`config.mk`:
```
export PLATFORM = asap7
export DESIGN_NAME = uart_cmd_decoder
export DESIGN_NICKNAME = d
export VERILOG_FILES = /design/src/rtl/uart_cmd_decoder.sv
export SDC_FILE = /design/constraint.sdc
export NUM_CORES = 1
export LEC_CHECK = 0
export BUFFER_PORTS_ARGS = -buffer_cell BUFx2_ASAP7_75t_R
export CORE_ASPECT_RATIO = 1.1
export CORE_UTILIZATION = 59
export CORNER = TC
export CTS_BUF_LIST = BUFx16f_ASAP7_75t_R
export DETAILED_ROUTE_END_ITERATION = 12
export HOLD_SLACK_MARGIN = 2.0
export PLACE_DENSITY = 0.82
export SLEW_MARGIN = 20
export SYNTH_ARGS = -nofsm -noshare
export SYNTH_HDL_FRONTEND = slang
export SYNTH_SLANG_ARGS = --single-unit
```
`constraint.sdc`:
```
# times in ps, capacitances in fF
create_clock -name i_clk -period 389 [get_ports i_clk]
set_clock_uncertainty 15 [all_clocks]
set_input_delay 38.9 -clock i_clk [delete_from_list [all_inputs] [get_ports i_clk]]
set_output_delay 38.9 -clock i_clk [all_outputs]
set_load 0.5 [all_outputs]
```
`src/rtl/uart_cmd_decoder.sv`:
```
// uart_cmd_decoder
//   Turns the ASCII character stream from the UART receiver into 34-bit
//   command words for the WB_master command port.
//   Line syntax: <letter><hex digits><CR|LF>
//     A<1-8 hex>  -> {2'b10, 2'b00, addr[29:0]}  (address set)
//     W<1-8 hex>  -> {2'b01, data[31:0]}         (write)
//     R           -> {2'b00, 32'h0}              (read)
//   Ports:
//     i_clk       system clock, rising edge
//     i_reset     asynchronous active-high reset
//     i_stb       one-cycle strobe, i_char valid
//     i_char      received ASCII character
//     o_cmd_stb   command word valid (held until accepted)
//     o_cmd_word  command word, stable while o_cmd_stb is high
//     i_cmd_busy  downstream busy, blocks acceptance
//     o_err       one-cycle pulse: malformed command discarded
//     o_overrun   one-cycle pulse: character dropped while a word was pending
module uart_cmd_decoder #(
  parameter bit LOWER_OK = 1'b1
) (
  input  logic        i_clk,
  input  logic        i_reset,
  input  logic        i_stb,
  input  logic [7:0]  i_char,
  output logic        o_cmd_stb,
  output logic [33:0] o_cmd_word,
  input  logic        i_cmd_busy,
  output logic        o_err,
  output logic        o_overrun
);

  typedef enum logic [1:0] {S_IDLE, S_HEX, S_SKIP, S_SEND} state_t;

  // Opcode encoding doubles as the command word's top two bits.
  localparam logic [1:0] OP_READ  = 2'b00;
  localparam logic [1:0] OP_WRITE = 2'b01;
  localparam logic [1:0] OP_ADDR  = 2'b10;

  state_t      r_state, w_state_next;
  logic [1:0]  r_op, w_op_next;
  logic [31:0] r_acc, w_acc_next;
  logic [3:0]  r_cnt, w_cnt_next;
  logic        r_cmd_stb, w_cmd_stb_next;
  logic [33:0] r_cmd_word, w_cmd_word_next;
  logic        r_err, w_err_next;
  logic        r_overrun, w_overrun_next;

  // Character classification
  logic        w_is_hex, w_is_term, w_is_space, w_is_letter;
  logic [3:0]  w_nibble;
  logic [1:0]  w_letter_op;
  logic [33:0] w_word;

  always_comb begin
    w_is_hex    = 1'b0;
    w_nibble    = 4'd0;
    w_is_letter = 1'b0;
    w_letter_op = OP_READ;
    if (i_char >= 8'h30 && i_char <= 8'h39) begin
      w_is_hex = 1'b1;
      w_nibble = i_char[3:0];
    end else if (i_char >= 8'h41 && i_char <= 8'h46) begin
      // 'A'..'F' have low nibble 1..6, so +9 yields 10..15
      w_is_hex = 1'b1;
      w_nibble = i_char[3:0] + 4'd9;
    end else if (LOWER_OK && i_char >= 8'h61 && i_char <= 8'h66) begin
      w_is_hex = 1'b1;
      w_nibble = i_char[3:0] + 4'd9;
    end
    if (i_char == 8'h41 || (LOWER_OK && i_char == 8'h61)) begin
      w_is_letter = 1'b1;
      w_letter_op = OP_ADDR;
    end else if (i_char == 8'h57 || (LOWER_OK && i_char == 8'h77)) begin
      w_is_letter = 1'b1;
      w_letter_op = OP_WRITE;
    end else if (i_char == 8'h52 || (LOWER_OK && i_char == 8'h72)) begin
      w_is_letter = 1'b1;
      w_letter_op = OP_READ;
    end
  end

  assign w_is_term  = (i_char == 8'h0D) || (i_char == 8'h0A);
  assign w_is_space = (i_char == 8'h20);

  // Address keeps only acc[29:0]; upper digits beyond 30 bits are dropped.
  always_comb begin
    case (r_op)
      OP_ADDR:  w_word = {OP_ADDR, 2'b00, r_acc[29:0]};
      OP_WRITE: w_word = {OP_WRITE, r_acc};
      default:  w_word = {OP_READ, 32'h0};
    endcase
  end

  always_comb begin
    w_state_next    = r_state;
    w_op_next       = r_op;
    w_acc_next      = r_acc;
    w_cnt_next      = r_cnt;
    w_cmd_stb_next  = r_cmd_stb;
    w_cmd_word_next = r_cmd_word;
    w_err_next      = 1'b0;
    w_overrun_next  = 1'b0;
    case (r_state)
      S_IDLE: begin
        if (i_stb) begin
          if (w_is_term || w_is_space) begin
            // blank lines and the LF of a CRLF pair are harmless
          end else if (w_is_letter) begin
            w_op_next    = w_letter_op;
            w_acc_next   = 32'h0;
            w_cnt_next   = 4'd0;
            w_state_next = S_HEX;
          end else begin
            w_err_next   = 1'b1;
            w_state_next = S_SKIP;
          end
        end
      end
      S_HEX: begin
        if (i_stb) begin
          if (w_is_hex) begin
            if (r_op != OP_READ && r_cnt < 4'd8) begin
              w_acc_next = {r_acc[27:0], w_nibble};
              w_cnt_next = r_cnt + 4'd1;
            end else begin
              w_err_next   = 1'b1;
              w_state_next = S_SKIP;
            end
          end else if (w_is_term) begin
            if (r_op != OP_READ && r_cnt == 4'd0) begin
              // terminator already seen, so resume at IDLE rather than SKIP
              w_err_next   = 1'b1;
              w_state_next = S_IDLE;
            end else begin
              w_cmd_word_next = w_word;
              w_cmd_stb_next  = 1'b1;
              w_state_next    = S_SEND;
            end
          end else begin
            w_err_next   = 1'b1;
            w_state_next = S_SKIP;
          end
        end
      end
      S_SKIP: begin
        if (i_stb && w_is_term) begin
          w_state_next = S_IDLE;
        end
      end
      S_SEND: begin
        // No buffering: anything arriving while a word is pending is lost,
        // including on the cycle the word is accepted.
        if (i_stb) begin
          w_overrun_next = 1'b1;
        end
        if (r_cmd_stb && !i_cmd_busy) begin
          w_cmd_stb_next = 1'b0;
          w_state_next   = S_IDLE;
        end
      end
      default: begin
        w_state_next = S_IDLE;
      end
    endcase
  end

  always_ff @(posedge i_clk or posedge i_reset) begin
    if (i_reset) begin
      r_state    <= S_IDLE;
      r_op       <= OP_READ;
      r_acc      <= 32'h0;
      r_cnt      <= 4'd0;
      r_cmd_stb  <= 1'b0;
      r_cmd_word <= 34'h0;
      r_err      <= 1'b0;
      r_overrun  <= 1'b0;
    end else begin
      r_state    <= w_state_next;
      r_op       <= w_op_next;
      r_acc      <= w_acc_next;
      r_cnt      <= w_cnt_next;
      r_cmd_stb  <= w_cmd_stb_next;
      r_cmd_word <= w_cmd_word_next;
      r_err      <= w_err_next;
      r_overrun  <= w_overrun_next;
    end
  end

  assign o_cmd_stb  = r_cmd_stb;
  assign o_cmd_word = r_cmd_word;
  assign o_err      = r_err;
  assign o_overrun  = r_overrun;

endmodule

```
# After elaboration in Yosys (flattened, before gate mapping)
# Cells that the tools add are included.
# totals
word_cells,123
register_bits,77
out_inout_bits,37
inputBits,12
# op_classes
n_lt_le_gt_ge,7
bitwise_logic,3
eq_ne,26
reduce_logical,23
n_addsub,2
muxes,54
# op_table
cell,n
$mux 32,6
$pmux 34 s2,1
$pmux 32 s2,1
$eq 8x7->1 const B,6
$mux 4,9
$mux 1,22
$mux 2,11
$ne 2x2->1 const B,11
$eq 8x4->1 const B,2
$ge 8x7->1 const B,2
$le 8x7->1 const B,2
$reduce_and 6->1,2
$eq 8x6->1 const B,1
$ge 8x6->1 const B,1
$le 8x6->1 const B,1
$pmux 2 s4,1
$pmux 4 s2,1
$logic_and 1x1->1,7
$reduce_and 7->1,1
$eq 2x2->1 const B,3
$reduce_bool 2->1,3
$logic_or 1x1->1,5
$reduce_and 5->1,1
$add 4x1->4 const B,1
10 further kinds,14

# Depth between registers and ports, before layout
# Gate-level depths: netlist of run 1.
# depth
ltp_word,9
mapped_depth,9

# Worst setup path after synthesis of run 1
# Ideal clock, no wire load.
# synth_timing
path_kind,flip-flop to flip-flop
startpoint,reg r_op[1]
endpoint,"reg r_cmd_word[0], in the netlist o_cmd_word[0]"
path_stages_with_launch,8
t_arrival_ps,258.0
setup_slack_ps,89.1
path_buffers,2
synth_period_minus_slack_ps,299.9
path_cell_list,DFFASRHQNx1 NAND2x1 AND5x1 NOR2x1 AND3x1 BUFx3 BUFx3 OAI21x1
# synth_between
elab_chain_cells,4
word_cells_on_any_way,7
classes_between,2 x eq/ne; 1 x mux; 1 x bitwise; 3 x reduce/logical
# synth_rtl
item,line_no,source
start: declaration,40,"logic [1:0] r_op, w_op_next;"
start signal: assignment,179,r_op <= w_op_next;
$reduce_bool 2->1,130,if (r_op != OP_READ && r_cnt == 4'd0) begin
$logic_and 1x1->1,130,
$not 1->1 (no source line),-,
$reduce_and 5->1 (no source line),-,
end signal: assignment,183,r_cmd_word <= w_cmd_word_next;
end: declaration,44,"logic [33:0] r_cmd_word, w_cmd_word_next;"
# Several ways; a longest one is shown, not always the timed one.
# A chain may end at the register's enable or synchronous reset.

# Worst setup path after layout of run 1
# layout_timing
startpoint,reg r_state[0]
endpoint,"reg r_cmd_word[32], in the netlist o_cmd_word[32]"
# layout_between
elab_chain_cells,2
# layout_rtl
item,line_no,source
start: declaration,39,"state_t r_state, w_state_next;"
start signal: assignment,178,r_state <= w_state_next;
$eq 2x1->1,103,case (r_state)
$reduce_and 5->1 (no source line),-,
# Every way passes these cells.

==> results.yml, run 1 <==
yosys:
  avgSynthCellArea_um2: 0.158
  ys_warn_count: 1
  yosysMostFrequentCell: "DFFASRHQNx1"
  synth.area.top_cells: "DFFASRHQNx1 53%, OAI21x1 8.0%, OAI22x1 7.6%"
  synth_area_um2: 55.4
  synth.distinct_cells: 33
  ys_seq_elements: 77
  yosysTopAreaCell: "DFFASRHQNx1"
  syn_inst: 350
  ys_async_sr_fraction_pct: 100
  synth_ff_type: "DFFASRHQNx1"
  synthTopCellsByCount: "77 x DFFASRHQNx1, 55 x INVx1, 38 x OAI21x1, 34 x OR3x1, 29 x OAI22x1"
  synth_top_area_share_pct: 52.7
  synth-seq-area-share_pct: 52.7
pwr:
  switching_share_pct: 34.0
  power_density_nw_per_um2: 12400
  p_total_uw: 822
  ir_drop_mv: 4.02
  p_int_uw: 543
  p_seq_share_pct: 44.6
  clockPowerShare_pct: 32.5
  pwr-share-comb_pct: 22.9
  power_leakage_nw: 48.8
  p_sw_uw: 279
setup_path:
  cp-end-kind: "flop"
  rrSetupSlack_ps: 42
  cp_common_cell: "NOR2x1"
  cpPeakStageDelay_ps: 82
  cp_data_required_time_ps: 414
  cp_slowest_cell: "DFFASRHQNx1"
  critPathMaxFanout: 35
  cp_num_buf_inv: 1
  critPathTopFamily: "simple AND/OR/NAND/NOR gates"
  crit_path_start_kind: "flop"
  crit_type: "flop to flop"
  cp_cell_sequence: "INVx1, NAND2x1, NOR2x1, NAND3x2, NOR2x1, AO21x1"
  cp.arrival_ps: 371
floorplanning:
  core_area_um2: 91.7
  rows: 37
  die_x_um: 11.2
  die_y_um: 12.2
  ioPinCount: 49
  start_util_pct: 60.4
  dieArea_um2: 137
drt:
  detail_route.wl_per_cell_um: 1.70
  ant_nets: 0
  routed_via_density: 6.60
  via_count: 3619
  drtPass1Iterations: 3
  drt-initial-drc-count: 146
  drc: 0
  wl_um: 931
run_status:
  status: "finished, final reports clean"
place:
  dp_hpwl_um: 656
  dpl.cell_count: 532
  dp_worst_setup_slack_ps: 54.5
  port_buffers: 48
  placed_area_um2: 62.8
  gp_congestion: 0.546
global_route:
  grt_max_degree: 78
  overflow: 0
  grt_pass1_wl_um: 1550
  grt_usage_pct: 8.71
  grt_pass1_vias: 3324
clocking:
  cts_tree: "built"
  cts_setup_buffers: 0
  clockBufferDepth: 2
  cts-buffers-inserted: 9
  htree_levels: 3
  cts_hold_buf: 0
  root_buffer: "BUFx16f"
  clock_sinks: 77
  cts.reportedPaths.clkPinSlew_ps: 11
  ctsResizeCount: 0
  clk_latency_ps: 48
sta:
  final_max_slew_viol_count: 0
  finalCriticalPeriod_ps: 347
  setup_slack_ps: 42.1
  setup_viol: 0
  rsz0062_at_grt: "false"
  period_share_pct: 89.2
  max_clock_freq_mhz: 2880
  slew_headroom_pct: 51.0
  worst_slew_pin_slew_ps: 157
  finalHoldViolCount: 0
  setup_tns_ps: 0
finish:
  syn2layout_area_growth_pct: 19.5
  fillers: 477
  drive_gt1_share_pct: 22.8
  instances_no_fill: 548
  final_cell_area_um2: 66.2
  fin_nets: 481
  diodes: 0
min_path:
  hold_class: "input port to async pin"
run:
  cap_violations: 0
## per-layer routing
| layer | track usage (%) | up-vias | wire length [µm] |
|---|---|---|---|
| M6 | 0 | 0 | 0 |
| M1 | - | 1352 | - |
| M3 | 16.7 | 211 | 469 |
| M4 | 2.57 | 34 | 96 |
| M7 | 0 | - | 0 |
| M2 | 20.3 | 2022 | 329 |
| M5 | 3.74 | 0 | 35 |
## sequential cells by signal (all words and copies together) (netlist names)
register / count
r_cnt: 4
r_acc: 32
r_op: 2
o_err: 1
o_cmd_word: 34
o_overrun: 1
o_cmd_stb: 1
r_state: 2
## stage by stage
| step | hold slack, ps | utilization, % |
|---|---|---|
| after floorplan | 39.7 | - |
| after global placement | 41.3 | 68.5 |
| after detailed placement | 41.6 | 68.5 |
| after CTS | 11.9 | 72.2 |
| after global routing | 4.94 | 72.2 |
| final | 3.80 | 72.2 |
## cells by family after synthesis
family          Yosys count  synth area share, %
simple gates             88                 14.9
xor+xnor                  4                 1.16
buf+inv                  79                 8.63
other cells               1               0.0789
compound gates          101                 22.5
flops                    77                 52.7
## area by class of cell
| type | instances | area [µm²] | area share, % |
|---|---|---|---|
| clock buffer | 9 | 2.89 | 4.36 |
| clock inverter | 7 | 0.510 | 0.771 |
| inverter | 56 | 2.48 | 3.74 |
| multi-input combinational | 193 | 21.4 | 32.3 |
| sequential | 77 | 29.2 | 44.1 |
| tap | 74 | 2.16 | 3.26 |
| tie | 77 | 3.37 | 5.09 |
| timing repair buffer | 55 | 4.23 | 6.38 |
## power by group through the flow
stage                     registers, mW  clock network (mW)  logic, mW
final                             0.367               0.267      0.189
after detailed placement          0.369                   0      0.188
after CTS                         0.366               0.268      0.189
after floorplan                   0.354                   0      0.171
after global placement            0.368                   0      0.184
after global routing              0.372               0.276      0.199
## tightest hold or removal path, delay by kind of cell
kind / cells / cell delay, ps
buffers and inverters: 3 / 62
## cells in the final DEF (no fill, tap or decap), types with 2 or more instances in the layout
| cell type | count |
|---|---|
| NAND2x1 | 10 |
| INVx1 | 54 |
| DFFASRHQNx1 | 77 |
| INVx5 | 2 |
| AND2x2 | 10 |
| OR5x1 | 2 |
| OA211x2 | 6 |
| BUFx3 | 5 |
| INVx2 | 6 |
| OR3x1 | 34 |
| OR4x1 | 3 |
| XNOR2x2 | 4 |
| BUFx16f | 9 |
| OAI21x1 | 38 |
| TIEHIx1 | 77 |
| AO21x1 | 11 |
| NOR2x1 | 8 |
| OA21x2 | 10 |
| AND5x1 | 3 |
| AND3x1 | 10 |
| BUFx2 | 48 |
| BUFx6f | 2 |
| AND4x1 | 4 |
| OAI22x1 | 29 |
## path summary, 6_finish.rpt
path,cells past startpoint,endpoint,start
max,6,o_cmd_word[32],r_state[0]
min,3,o_cmd_word[31],i_reset
max reg2reg,6,o_cmd_word[32],r_state[0]
min reg2reg,1,o_cmd_word[12],o_cmd_word[12]
max in group asynchronous,3,r_state[1],i_reset
min in group i_clk,2,o_overrun,i_stb
No activity file was read; power rests on OpenSTA's default activity.
==> inputs of run 2 (changes only) <==
--- a/config.mk
+++ b/config.mk
@@ -5,9 +5,10 @@
 export SDC_FILE = /design/constraint.sdc
 export NUM_CORES = 1
 export LEC_CHECK = 0
+export ABC_AREA = 1
 export BUFFER_PORTS_ARGS = -buffer_cell BUFx2_ASAP7_75t_R
 export CORE_ASPECT_RATIO = 1.1
-export CORE_UTILIZATION = 59
+export CORE_UTILIZATION = 60
 export CORNER = TC
 export CTS_BUF_LIST = BUFx16f_ASAP7_75t_R
 export DETAILED_ROUTE_END_ITERATION = 12
==> run 2 against run 1 <==
Effect of this change: cell count grew 29%; non-clock buffer count did not move; area after synthesis increased by 25%; critical path depth is 3 higher; die area grew 19%; clock power down 3%; worst setup slack worse by 13 ps; power decreased by 31%; worst hold slack improved by 3.4 ps; critical endpoint is now o_cmd_word[26]; largest power group is now clock.
==> results.yml, run 2 <==
run_status:
  status: "finished, final reports clean"
sta:
  rsz0062_at_grt: "false"
  worst_slew_pin_slew_ps: 145
  finalHoldViolCount: 0
  slew_headroom_pct: 54.8
  setup_slack_ps: 29.1
  final_max_slew_viol_count: 0
  finalCriticalPeriod_ps: 360
  setup_viol: 0
  setup_tns_ps: 0
  period_share_pct: 92.5
  max_clock_freq_mhz: 2780
setup_path:
  cpPeakStageDelay_ps: 69
  cp-end-kind: "flop"
  crit_path_start_kind: "flop"
  rrSetupSlack_ps: 29
  cp_slowest_cell: "DFFASRHQNx1"
  critPathTopFamily: "simple AND/OR/NAND/NOR gates"
  cp_common_cell: "NOR2x2"
  cp_num_buf_inv: 2
  cp.arrival_ps: 372
  crit_type: "flop to flop"
  r2r-start: "r_op[0]"
  cp-startpoint: "r_op[0]"
  cp_cell_sequence: "INVx1, OA21x2, AND3x1, NOR2x2, NAND2x2, NOR2x2, BUFx24, NOR2x1, AO21x1"
  critPathMaxFanout: 38
  cp_data_required_time_ps: 401
clocking:
  ctsResizeCount: 0
  cts_hold_buf: 1
  clk_latency_ps: 47
  cts_tree: "built"
  cts.reportedPaths.clkPinSlew_ps: 11
  clock_sinks: 77
  cts_setup_buffers: 0
  htree_levels: 3
  clockBufferDepth: 2
  root_buffer: "BUFx16f"
  cts-buffers-inserted: 9
min_path:
  hold_class: "input port to async pin"
floorplanning:
  ioPinCount: 49
  core_area_um2: 113
  rows: 41
  die_y_um: 13.3
  start_util_pct: 61.5
  die_x_um: 12.3
  dieArea_um2: 163
drt:
  drc: 0
  detail_route.wl_per_cell_um: 1.46
  drt-initial-drc-count: 98
  routed_via_density: 5.78
  drtPass1Iterations: 4
  via_count: 4094
  wl_um: 1030
  ant_nets: 0
yosys:
  synth.distinct_cells: 31
  ys_seq_elements: 77
  avgSynthCellArea_um2: 0.139
  synth_ff_type: "DFFASRHQNx1"
  synth_area_um2: 69.4
  ys_warn_count: 1
  synth-seq-area-share_pct: 42.0
  ys_async_sr_fraction_pct: 100
  syn_inst: 499
  synth_top_area_share_pct: 42.0
  yosysMostFrequentCell: "INVx1"
  yosysTopAreaCell: "DFFASRHQNx1"
  synth.area.top_cells: "DFFASRHQNx1 42%, NAND2x2 12%, NAND2x1 8.9%"
  synthTopCellsByCount: "88 x INVx1, 77 x DFFASRHQNx1, 71 x NAND2x1, 56 x NAND2x2, 44 x NOR2x1"
finish:
  fillers: 592
  utilization_pct: 71.0
  fin_nets: 633
  final_cell_mix: "89 x INVx1, 77 x DFFASRHQNx1, 77 x TIEHIx1, 71 x NAND2x1, 56 x NAND2x2"
  layout_commonest_cell: "INVx1"
  seqCellArea_um2: 29.2
  drive_gt1_share_pct: 32.3
  largest_reg_flops: 34
  syn2layout_area_growth_pct: 15.4
  diodes: 0
  multi_input_area_um2: 33.0
place:
  dp_worst_setup_slack_ps: 29.9
  port_buffers: 48
  gp_congestion: 0.508
  dp_hpwl_um: 784
pwr:
  p_total_uw: 567
  ir_drop_mv: 5.13
  power_density_nw_per_um2: 7070
  power_leakage_nw: 67.6
global_route:
  busiest_layer: "M3"
  grt_usage_pct: 8.50
  grt_util_m4_pct: 2.55
  grt_pass1_vias: 4158
  overflow: 0
  grt_pass1_wl_um: 1840
  grtUsagem3_pct: 18.8
  use_m2_pct: 17.3
  grt_max_degree: 48
run:
  cap_violations: 0
[run 2: routing by layer]
layer | routed length (µm) | vias up
M4 | 79 | 34
M3 | 581 | 173
M7 | 0 | -
M1 | - | 1641
M5 | 31 | 0
M2 | 341 | 2246
M6 | 0 | 0
[run 2: kinds of logic (layout without fill, tap and decap cells)]
family / Yosys count / after routing / share of synthesized area [%]
flip-flops: 77 / 77 / 42.0
buffers and inverters: 113 / 164 / 10.3
other: 1 / 77 / 0.0630
XOR/XNOR: 4 / 4 / 0.924
AND/OR/NAND/NOR: 233 / 233 / 36.0
AO/OA/AOI/OAI: 71 / 71 / 10.6
[run 2: through the flow]
| step | instance area [µm²] | std cells | hold WS, ps |
|---|---|---|---|
| floorplan | 72.8 | 575 | 26.9 |
| global placement | 76.8 | 691 | 43.5 |
| detailed placement | 76.8 | 691 | 44.5 |
| CTS | 80.2 | 708 | 6.17 |
| global route | 80.2 | 708 | 6.24 |
| finish | 80.2 | 708 | 7.21 |
[run 2: layout make-up]
type,instances,share of cell area [%]
multi-input cells,308,41.2
repair buffers,55,5.84
clock inverters,7,0.527
well taps,82,2.98
clock buffers,9,3.60
flip-flops and latches,77,36.4
inverters,93,5.22
tie cells,77,4.20
[run 2: final timing paths]
check                                 end  cells after the start
max                        o_cmd_word[26]                      9
min                              r_acc[0]                      2
max reg2reg                o_cmd_word[26]                      9
min reg2reg                o_cmd_word[33]                      1
max in group asynchronous       r_acc[29]                      3
min in group i_clk              o_overrun                      3
[run 2: power breakdown]
group | leakage (nW) | switching, mW | internal, mW | total [mW]
Combinational | 49.3 | 0.0952 | 0.0328 | 0.128
Sequential | 13.2 | 0.00485 | 0.174 | 0.179
Clock | 4.99 | 0.0973 | 0.163 | 0.260
==> inputs of run 3 (changes only) <==
--- a/config.mk
+++ b/config.mk
@@ -5,13 +5,13 @@
 export SDC_FILE = /design/constraint.sdc
 export NUM_CORES = 1
 export LEC_CHECK = 0
-export ABC_AREA = 1
 export BUFFER_PORTS_ARGS = -buffer_cell BUFx2_ASAP7_75t_R
 export CORE_ASPECT_RATIO = 1.1
-export CORE_UTILIZATION = 60
+export CORE_UTILIZATION = 59
 export CORNER = TC
 export CTS_BUF_LIST = BUFx16f_ASAP7_75t_R
 export DETAILED_ROUTE_END_ITERATION = 12
+export GPL_TIMING_DRIVEN = 0
 export HOLD_SLACK_MARGIN = 2.0
 export PLACE_DENSITY = 0.82
 export SLEW_MARGIN = 20
==> run 3 against run 2 <==
Effect of this change: worst hold slack better by 4.0 ps; critical path depth down 2; cell count down 20%; first-iteration DRC count increased by 47%; wire length is 6.1% lower; clock power is essentially flat; global-route usage is 0.77 points higher; utilization rose by 3.5 points; clock-buffer cell count unchanged.
==> results.yml, run 3 (same netlist as run 1, synthesis figures left out) <==
run_status:
  status: "finished, final reports clean"
clocking:
  clockBufferDepth: 2
  htree_levels: 3
  ctsResizeCount: 0
  root_buffer: "BUFx16f"
  cts.reportedPaths.clkPinSlew_ps: 10
  cts-buffers-inserted: 9
  clk_latency_ps: 50
  cts_tree: "built"
  clock_sinks: 77
finish:
  syn2layout_area_growth_pct: 23.3
  diodes: 0
  final_cell_area_um2: 68.3
  largest_reg_flops: 34
  drive_gt1_share_pct: 25.1
  final_cell_mix: "77 x DFFASRHQNx1, 77 x TIEHIx1, 56 x INVx1, 54 x BUFx2, 38 x OAI21x1"
  fillers: 465
  instances_no_fill: 565
  fin_nets: 498
setup_path:
  cpPeakStageDelay_ps: 73
  cp-end-kind: "flop"
  cp.arrival_ps: 353
  crit_type: "flop to flop"
  cp_cell_sequence: "NAND2x1, AND5x1, NOR2x1, NAND3x2, BUFx2, OR3x1, OAI21x1"
  cp_data_required_time_ps: 413
  cp_slowest_cell: "DFFASRHQNx1"
  crit_path_start_kind: "flop"
  critPathMaxFanout: 10
drt:
  drtPass1Iterations: 4
  via_count: 3742
  routed_via_density: 6.62
  drt-initial-drc-count: 144
  wl_um: 971
  ant_nets: 0
  detail_route.wl_per_cell_um: 1.72
  drc: 0
min_path:
  hold_class: "input port to flop"
place:
  dp_worst_setup_slack_ps: 63.5
  dpl.cell_count: 547
  dp_hpwl_um: 732
  gp_congestion: 0.527
  placed_area_um2: 64.9
  port_buffers: 45
sta:
  max_clock_freq_mhz: 3040
  period_share_pct: 84.6
  final_max_slew_viol_count: 0
  finalCriticalPeriod_ps: 329
  worst_slew_pin_slew_ps: 63.6
  setup_slack_ps: 59.9
  slew_headroom_pct: 80.1
  setup_tns_ps: 0
  finalHoldViolCount: 0
  rsz0062_at_grt: "false"
  setup_viol: 0
pwr:
  ir_drop_mv: 5.04
  pwr-share-comb_pct: 25.2
  power_density_nw_per_um2: 12200
  switching_share_pct: 33.5
  clockPowerShare_pct: 31.4
  p_int_uw: 554
  p_seq_share_pct: 43.4
  power_leakage_nw: 52.8
  p_sw_uw: 279
run:
  cap_violations: 0
floorplanning:
  core_area_um2: 91.7
  rows: 37
  die_y_um: 12.2
  die_x_um: 11.2
  ioPinCount: 49
  start_util_pct: 60.4
  dieArea_um2: 137
global_route:
  grt_usage_pct: 9.27
  grt_max_degree: 39
  grt_pass1_wl_um: 1640
  overflow: 0
  grt_pass1_vias: 3510
-- run 3: cell count changes in the layout (fill, tap and decap cells not counted), sizes merged, moves of 6 or more --
cell	delta
INV	-37
BUF	+17
NOR2	-41
OAI21	+26
OAI22	+27
NAND2	-117
OR3	+31
AND2	-31
AO21	-28
AOI21	-10
OA211	+6
-- run 3: through the flow --
step | utilization (%) | power, mW | hold WS [ps]
2_1_floorplan | - | 0.526 | 39.7
3_3_place_gp | 70.0 | 0.566 | 41.1
3_5_place_dp | 70.7 | 0.573 | 32.0
4_1_cts | 74.5 | 0.834 | 11.0
5_1_grt | 74.5 | 0.858 | 13.0
6_report | 74.5 | 0.833 | 11.3
-- run 3: layout make-up --
type	instances	area, µm²	share of cell area [%]
Clock inverter	7	0.423	0.619
Timing Repair Buffer	49	4.07	5.96
Clock buffer	9	2.89	4.23
Buffer	23	2.32	3.39
Tap cell	74	2.16	3.16
Multi-Input combinational cell	193	21.4	31.3
Sequential cell	77	29.2	42.7
Inverter	56	2.49	3.65
Tie cell	77	3.37	4.93
-- run 3: final timing paths --
check / slack (ps) / startpoint / end / cells after the start
setup / recovery: 60 / r_op[1] / o_cmd_word[22] / 7
hold / removal: 11 / i_char[2] / r_acc[2] / 3
setup reg to reg: 60 / r_op[1] / o_cmd_word[22] / 7
hold reg to reg: 41 / o_cmd_word[15] / o_cmd_word[15] / 1
max in group asynchronous: 283 / i_reset / r_state[0] / 5
min in group asynchronous: 16 / i_reset / o_cmd_word[29] / 4
-- run 3: repair_timing --
action                                  CTS  global route
hold buffers                              2             0
endpoints found under the hold margin     6             0
setup buffers                             0             0
endpoints found under the setup margin    0             0
-- run 3: power groups by stage --
stage	sequential (mW)	clock, mW	combinational [mW]
finish	0.362	0.262	0.210
global route	0.366	0.270	0.221
CTS	0.361	0.263	0.210
detailed placement	0.365	0	0.208
global placement	0.364	0	0.202
floorplan	0.354	0	0.171
-- run 3: per-layer routing --
metal / wire length, µm / GRT usage [%]
M2: 342 / 21.5
M3: 486 / 17.9
M4: 111 / 2.99
M5: 31 / 3.53
M6: 0 / 0
M7: 0 / 0
-- run 3: worst max-delay path, delay by kind of cell, from the launching register on --
kind	cells	cell delay, ps
buf+inv	1	41
simple gates	5	174
compound gates	1	12
flops	1	73
